<file path="src/rtl/ydemux_lane_router.sv">
// Registered 1-to-LANES demultiplexer with per-lane valid/ready holding registers,
// all-or-nothing broadcast, and saturating per-lane delivery counters.
module ydemux_lane_router #(
  parameter int unsigned WIDTH = 32,
  parameter int unsigned LANES = 4,
  parameter int unsigned CNTW  = 8,
  localparam int unsigned SELW = $clog2(LANES)
) (
  input  logic                  clk,
  input  logic                  rst_n,
  input  logic                  in_valid,
  output logic                  in_ready,
  input  logic [WIDTH-1:0]      in_data,
  input  logic [SELW-1:0]       in_sel,
  input  logic                  in_bcast,
  output logic [LANES-1:0]      out_valid,
  input  logic [LANES-1:0]      out_ready,
  output logic [LANES*WIDTH-1:0] out_data,
  output logic [LANES*CNTW-1:0] lane_count
);

  localparam logic [CNTW-1:0] CNT_MAX = '1;

  logic [LANES-1:0] w_valid;
  logic [LANES-1:0] w_can;
  logic [LANES-1:0] w_load;
  logic [LANES-1:0] w_deliver;
  logic             w_accept;

  // A lane can take a word when empty or being drained this cycle.
  assign w_can    = ~w_valid | out_ready;
  assign in_ready = in_bcast ? (&w_can) : w_can[in_sel];
  assign w_accept = in_valid & in_ready;
  assign out_valid = w_valid;

  for (genvar g = 0; g < LANES; g++) begin : g_lane
    logic             r_valid;
    logic [WIDTH-1:0] r_data;
    logic [CNTW-1:0]  r_count;

    assign w_load[g]    = w_accept & (in_bcast | (in_sel == SELW'(g)));
    assign w_deliver[g] = r_valid & out_ready[g];

    // Reload wins over drain so a same-edge drain+reload keeps the lane full.
    always_ff @(posedge clk or negedge rst_n) begin
      if (!rst_n) begin
        r_valid <= 1'b0;
        r_data  <= '0;
      end else if (w_load[g]) begin
        r_valid <= 1'b1;
        r_data  <= in_data;
      end else if (w_deliver[g]) begin
        r_valid <= 1'b0;
      end
    end

    always_ff @(posedge clk or negedge rst_n) begin
      if (!rst_n) begin
        r_count <= '0;
      end else if (w_deliver[g] && (r_count != CNT_MAX)) begin
        r_count <= r_count + CNTW'(1);
      end
    end

    assign w_valid[g]                     = r_valid;
    assign out_data[g*WIDTH +: WIDTH]     = r_data;
    assign lane_count[g*CNTW +: CNTW]     = r_count;
  end

endmodule

</file>
<file path="config.mk">
export PLATFORM = asap7
export DESIGN_NAME = ydemux_lane_router
export DESIGN_NICKNAME = d
export VERILOG_FILES = /design/src/rtl/ydemux_lane_router.sv
export SDC_FILE = /design/constraint.sdc
export NUM_CORES = 1
export LEC_CHECK = 0
export BUFFER_PORTS_ARGS = -buffer_cell BUFx2_ASAP7_75t_R
export CORE_UTILIZATION = 55
export CORNER = BC
export DETAILED_ROUTE_END_ITERATION = 10
export HOLD_SLACK_MARGIN = 5.0
export PLACE_DENSITY = 0.93
export SLEW_MARGIN = 20
export SYNTH_ARGS = -nofsm -noshare
export SYNTH_HDL_FRONTEND = slang
export SYNTH_SLANG_ARGS = --single-unit
</file>
<file path="constraint.sdc">
# times in ps, capacitances in fF
create_clock -name clk -period 240 [get_ports clk]
set_input_delay 12 -clock clk [delete_from_list [all_inputs] [get_ports clk]]
set_output_delay 12 -clock clk [all_outputs]
set_load 2 [all_outputs]
</file>
==> results of run 1 <==
## Yosys cell counts (all sizes together)
library cell | number | share of area
BUF | 45 | 0.034
OR3 | 5 | 0.0040
NAND2 | 8 | 0.0069
DFFASRHQN | 164 | 0.57
AOI211 | 1 | 0.0016
TIEHI | 1 | 0.00040
NAND3 | 1 | 0.0027
NOR2 | 13 | 0.010
OAI22 | 1 | 0.0013
XNOR2 | 12 | 0.018
INV | 177 | 0.071
AND3 | 101 | 0.081
OA22 | 1 | 0.0013
AND2 | 1 | 0.0013
OR5 | 3 | 0.0032
OAI21 | 8 | 0.0085
OA21 | 14 | 0.013
AO21 | 135 | 0.11
OR4 | 12 | 0.011
AO32 | 1 | 0.0011
OR2 | 8 | 0.0064
OA211 | 4 | 0.0043
AOI21 | 37 | 0.039
## path summary, 6_finish.rpt
path | start | end | slack [ps] | depth (start not counted)
setup / recovery | g_lane[1].r_valid$_DFFE_PN0P_ | in_ready | 7 | 5
hold / removal | rst_n | g_lane[3].r_data[9]$_DFFE_PN0P_ | 8 | 5
hold reg to reg | g_lane[0].r_count[6]$_DFFE_PN0P_ | g_lane[0].r_count[7]$_DFFE_PN0P_ | 44 | 1
max in group asynchronous | rst_n | g_lane[0].r_data[19]$_DFFE_PN0P_ | 169 | 5
setup reg to reg | g_lane[0].r_valid$_DFFE_PN0P_ | g_lane[0].r_data[7]$_DFFE_PN0P_ | 11 | 8
min in group clk | out_ready[3] | g_lane[3].r_count[4]$_DFFE_PN0P_ | 9 | 6
## registers in the layout (all words and copies together) (netlist names)
signal and cells:
g_lane.r_count 32, g_lane.r_data 128, g_lane.r_valid 4
## per-stage QoR
step	worst slack, ps	power [W]	std cells	util
3_5_place_dp	48.52	0.003367	1197	0.6871
2_1_floorplan	57.80	0.002809	916	-
5_1_grt	0.5885	0.004502	1413	0.7814
4_1_cts	4.386	0.004337	1409	0.7798
6_report	6.798	0.004384	1413	0.7814
3_3_place_gp	51.05	0.003334	1197	0.6871
## layout make-up
cell class                 count  area [um^2]  share of cell area
sequential                   164        62.17              0.4115
multi-input combinational    366        35.76              0.2367
timing repair buffer         411        30.68              0.2030
inverter                     177        7.742             0.05124
tie                          164        7.173             0.04748
clock buffer                  21        3.922             0.02596
tap                          102        2.974             0.01969
clock inverter                 8       0.6561            0.004343
## power by group through the flow
stage | Clock [W] | Combinational, W | Sequential, W
finish | 0.000859 | 0.00188 | 0.00165
global route | 0.000892 | 0.00195 | 0.00166
CTS | 0.000857 | 0.00184 | 0.00164
detailed placement | 0 | 0.00171 | 0.00165
global placement | 0 | 0.00169 | 0.00165
floorplan | 0 | 0.00118 | 0.00163
## repair_timing
item	CTS	global route
gates resized for setup	0	0
setup buffers	0	2
hold endpoints to repair	201	2
setup endpoints to repair	0	1
hold buffers	183	2
## routing by layer
| metal | track usage | part of all wire |
|---|---|---|
| M7 | 0 | 0 |
| M6 | 0 | 0 |
| M5 | 0.04685 | 0.048 |
| M4 | 0.03825 | 0.16 |
| M3 | 0.3033 | 0.53 |
| M2 | 0.3027 | 0.26 |
## worst max-delay path, cell delays in order, from the launching register on
cell	delay [ps]
DFFASRHQNx1	50
OA22x2	28
AO32x1	31
OA21x2	17
AO21x1	17
BUFx2	16
## cells in the final DEF (no fill, tap or decap)
cell	synthesis	final
OR5x1	3	3
NAND3x2	1	1
AO21x2	29	29
DFFASRHQNx1	164	164
INVx3	0	4
AND3x1	101	101
BUFx10	0	16
NOR2x1	13	13
INVx4	0	3
AND2x4	1	1
OA21x2	14	14
AOI21x1	37	37
OR2x2	8	8
NAND2x2	1	1
AOI211x1	1	1
BUFx3	7	14
BUFx8	0	1
NAND2x1	7	7
BUFx6f	5	7
BUFx12	0	1
BUFx4	0	1
AO21x1	106	106
OA211x2	4	4
INVx5	0	1
OA22x2	1	1
OAI21x1	8	8
XNOR2x2	12	12
OR4x1	12	12
OAI22x1	1	1
OR3x1	5	5
BUFx2	33	392
INVx1	177	177
TIEHIx1	1	164
AO32x1	1	1
## cells by family (layout without fill, tap and decap cells)
kind of cell           count (synthesis)  count (layout)  synth area share
buffers and inverters                222             617            0.1050
AO/OA/AOI/OAI                        202             202            0.1823
flip-flops                           164             164            0.5679
AND/OR/NAND/NOR                      152             152            0.1268
XOR/XNOR                              12              12           0.01758
other                                  1             164         0.0003996
==> metrics.md, run 1 <==
| Metric | Value |
|---|---|
| Setup_tns | 0 ps |
| Initial Utilization | 0.5662 |
| Leak | 69.80 nW |
| Final hold viol count | 0 |
| Wirelength per Cell | 2.142 um |
| Fin. max-slew vios | 0 |
| Die height | 16.11 um |
| Clock Tree Root | BUFx4 |
| Crit share post-route | 0.9717 |
| Share of layout cells above drive strength 1 | 0.3898 |
| Outcome | finished clean |
| Combinational cell fraction of total power | 0.429 |
| Clock tree sinks | 164 |
| Clock Path Buffers | 2 |
| Num CTS Buffers | 17 |
| Req. time, crit path | 228 ps |
| Syn Area/Cell | 0.1454 um^2 |
| GRT overflow | 0 |
| Hold crit path type | input port to async pin |
| Fill cell count | 761 |
| Crit path max fanout | 4 |
| CP endpoint kind | output pin |
| I/O pins | 207 |
| Slew @ Worst Pin | 151.7 ps |
| TritonCTS clock tree | done |
| Worst vdd ir | 9749 uV |
| Setup-failing EPs final | 0 |
| Die width | 16.11 um |
| Worst-skew pair later-pin latency | 62 ps |
| #FFs+latches synth | 164 |
| M4 wire length | 492 um |
| Number of remaining DRC errors | 0 |
| DP Area | 132.8 um^2 |
| Relative slew slack | 0.5258 |
| Clk pwr share | 0.196 |
| Post-Syn Instances | 753 |
| Switching power | 0.001549 W |
| Critical path data arrival time | 221 ps |
| Worst Clk Skew | 3.967 ps |
| P_int | 0.002834 W |
| Startpoint types | flop |
| RSZ-0062 raised after global routing | false |
| Total Die Area | 259.4 um^2 |
| Power Density | 29020 nW/um^2 |
| Yosys cell types | 27 |
| Syn. warnings | 1 |
| Gp weighted congestion | 0.5634 |
| Reg power frac | 0.375 |
| Worst-path clk slew | 12 ps |
| Core box area | 193.3 um^2 |
| Largest net degree at the start of global routing | 50 |
| 1st-iter DRT viols | 319 |
| WL final | 3026 um |
| Hold Slack | 7.808 ps |
| Max-cap viol count | 0 |
| H-Tree Depth | 4 |
| Area delta synth->final | 38.01% |
| Number of vias per cell | 6.768 |
| Tot GR Track Use | 0.1411 |
| First-pass GRT wire length | 4699 um |
| Vias | 9563 |
| Final Instance Area | 151.1 um^2 |
| Setup CP Type | flop to output pin |
| Site Rows | 51 |
| Final net count | 1343 |
| Post-DP HPWL | 1843 um |
| Switching power share of the total | 0.3535 |
| Tmin final | 233.2 ps |
| Sequential area share after synthesis | 0.5679 |
| M3 Wirelength | 1589 um |
| M2 Wirelength | 798 um |
| Port bufs | 206 |
| Drt pass-1 iters | 4 |
| Max Clock Freq | 4288 MHz |
| Antenna fix cells | 0 |
| Vias in the first global route | 8864 |
| Post-route ant nets | 0 |
| Post-synthesis cell area | 109.5 um^2 |
Power figures use the tool's default switching activity.
==> inputs of run 2 (changes only) <==
--- a/config.mk
+++ b/config.mk
@@ -6,11 +6,11 @@
 export NUM_CORES = 1
 export LEC_CHECK = 0
 export BUFFER_PORTS_ARGS = -buffer_cell BUFx2_ASAP7_75t_R
-export CORE_UTILIZATION = 55
+export CORE_UTILIZATION = 45
 export CORNER = BC
 export DETAILED_ROUTE_END_ITERATION = 10
 export HOLD_SLACK_MARGIN = 5.0
-export PLACE_DENSITY = 0.93
+export PLACE_DENSITY = 0.8
 export SLEW_MARGIN = 20
 export SYNTH_ARGS = -nofsm -noshare
 export SYNTH_HDL_FRONTEND = slang
==> metrics.md, run 2 (same netlist as run 1, synthesis figures left out) <==
| Metric | Value |
|---|---|
| Drt pass-1 iters | 4 (unchanged) |
| Max-cap viol count | 0 (unchanged) |
| Area delta synth->final | 38.66% |
| Setup-failing EPs final | 0 (unchanged) |
| Final WS setup | 12.45 ps (+5.654 ps) |
| Worst-path clk slew | 14 ps (+2 ps) |
| Worst Clk Skew | 4.009 ps (+0.04151 ps) |
| Slew @ Worst Pin | 101.4 ps (-50.31 ps) |
| Max Clock Freq | 4395 MHz (+2.5%) |
| Leak | 70.23 nW (+0.61%) |
| Total Die Area | 309.6 um^2 (+19%) |
| Tmin final | 227.5 ps (-5.654 ps) |
| Slowest-stage cell, CP | DFFASRHQNx1 |
| Post-DP HPWL | 1837 um (-0.32%) |
| Req. time, crit path | 228 ps (about the same) |
| Port bufs | 206 (unchanged) |
| Wirelength per Cell | 1.978 um (-7.7%) |
| Die width | 17.60 um (+9.2%) |
| Gp weighted congestion | 0.5671 (+0.66%) |
| Most frequent cells in the layout | BUFx2 (390), INVx1 (177), DFFASRHQNx1 (164), TIEHIx1 (164), AO21x1 (106) |
| Crit path max fanout | 3 (-1) |
| Crit share post-route | 0.9481 (-0.02356) |
| Biggest register | g_lane.r_data |
| Initial Utilization | 0.4574 (-0.1089) |
| Vias in the first global route | 8494 (-4.2%) |
| Tot GR Track Use | 0.1104 (-0.03064) |
| Post-route ant nets | 0 (unchanged) |
| Biggest regs | g_lane.r_data x128, g_lane.r_count x32, g_lane.r_valid x4 |
| Power Density | 28990 nW/um^2 (-0.10%) |
| Number of vias per cell | 6.478 (-4.3%) |
| Most common cell after layout, fill and taps aside | BUFx2 |
| Worst vdd ir | 9428 uV (-3.3%) |
| GRT overflow | 0 (unchanged) |
| Number of remaining DRC errors | 0 (unchanged) |
| WL final | 2820 um (-6.8%) |
| Fin. max-slew vios | 0 (unchanged) |
| Setup CP Type | flop to output pin |
| Max reg flops | 128 (unchanged) |
| H-Tree Depth | 4 (unchanged) |
| TritonCTS clock tree | done |
| Critical path, cell by cell | OA21x2 > AO32x1 > BUFx6f > OA21x2 > AO21x1 > BUFx2 |
| I/O pins | 207 (unchanged) |
| Num CTS Buffers | 17 (unchanged) |
| CP endpoint kind | output pin |
| Clock tree sinks | 164 (unchanged) |
| Final Util | 0.6342 (-0.1473) |
| RSZ-0062 raised after global routing | false |
| CP dominant cell by count | OA21x2 |
| Max incr delay on CP | 43 ps (-7 ps) |
| Antenna fix cells | 0 (unchanged) |
| Startpoint types | flop |
| Setup_tns | 0 ps (unchanged) |
| Hold Slack | 6.880 ps (-0.9279 ps) |
| First-pass GRT wire length | 4364 um (-7.1%) |
| Site Rows | 57 (+12%) |
| Critical path data arrival time | 216 ps (-6 ps) |
| Vias | 9238 (-3.4%) |
| Core box area | 239.3 um^2 (+24%) |
| Share of layout cells above drive strength 1 | 0.3902 (+0.0004651) |
| Place WS | 44.18 ps (-4.334 ps) |
| Relative slew slack | 0.6830 (+0.1572) |
| 1st-iter DRT viols | 167 (-48%) |
| Outcome | finished clean |
| Final net count | 1341 (-0.15%) |
| Final hold viol count | 0 (unchanged) |
| Largest net degree at the start of global routing | 51 (+2.0%) |
| Worst-skew pair later-pin latency | 62 ps (about the same) |
| Die height | 17.60 um (+9.2%) |
| Clock Tree Root | BUFx4 |
| Hold crit path type | input port to flop |
| Clock Path Buffers | 2 (unchanged) |
==> run 2: routing by layer <==
layer,wire length (um),GRT usage
M7,0,0
M3,1395,0.2297
M4,436,0.03835
M5,130,0.03347
M6,0,0
M2,858,0.2409
==> run 2: repair_timing <==
action / CTS / global route
pin swaps: 1 / 2
resized for setup: 2 / 0
setup buffers: 4 / 3
endpoints found under the hold margin: 236 / 2
endpoints found under the setup margin: 1 / 1
hold buffers: 177 / 2
==> run 2: metrics by stage <==
| stage | cells | power [W] | cell area [um^2] |
|---|---|---|---|
| after floorplan | 916 | 0.002809 | 116.6 |
| after global placement | 1208 | 0.003341 | 133.1 |
| after detailed placement | 1208 | 0.003365 | 133.1 |
| after CTS | 1421 | 0.004392 | 151.4 |
| after global routing | 1426 | 0.004529 | 151.8 |
| final | 1426 | 0.004400 | 151.8 |
==> run 2: power breakdown <==
part	total, W	internal (W)	leakage, nW	switching, W
clock	0.000909	0.000513	4.47	0.000395
sequential	0.00163	0.00142	18.9	0.000213
combinational	0.00186	0.000946	46.9	0.000912
total	0.00440	0.00288	70.2	0.00152
==> run 2: worst max-delay path, delay by kind of cell (launching register included) <==
family                 cells  cell delay [ps]
buffers and inverters      2               30
AOI/OAI and AO/OA          4               79
DFF                        1               43
==> run 2: final timing paths <==
| path | from | to | slack [ps] | cells past startpoint |
|---|---|---|---|---|
| min | out_ready[2] | g_lane[2].r_count[0]$_DFFE_PN0P_ | 7 | 4 |
| max | g_lane[3].r_valid$_DFFE_PN0P_ | in_ready | 12 | 6 |
| max in group asynchronous | rst_n | g_lane[3].r_data[26]$_DFFE_PN0P_ | 181 | 7 |
| max reg2reg | g_lane[3].r_valid$_DFFE_PN0P_ | g_lane[3].r_data[9]$_DFFE_PN0P_ | 20 | 7 |
| min in group asynchronous | rst_n | g_lane[0].r_data[12]$_DFFE_PN0P_ | 14 | 6 |
| min reg2reg | g_lane[3].r_count[6]$_DFFE_PN0P_ | g_lane[3].r_count[7]$_DFFE_PN0P_ | 44 | 1 |
==> run 2: cell type report <==
class                           count  area [um^2]
Tap cell                          114        3.324
Timing Repair Buffer              409        30.65
Tie cell                          164        7.173
Sequential cell                   164        62.17
Multi-Input combinational cell    366        35.76
Inverter                          177        7.742
Clock inverter                      6       0.5249
Fill cell                        1137        87.55
Clock buffer                       26        4.447
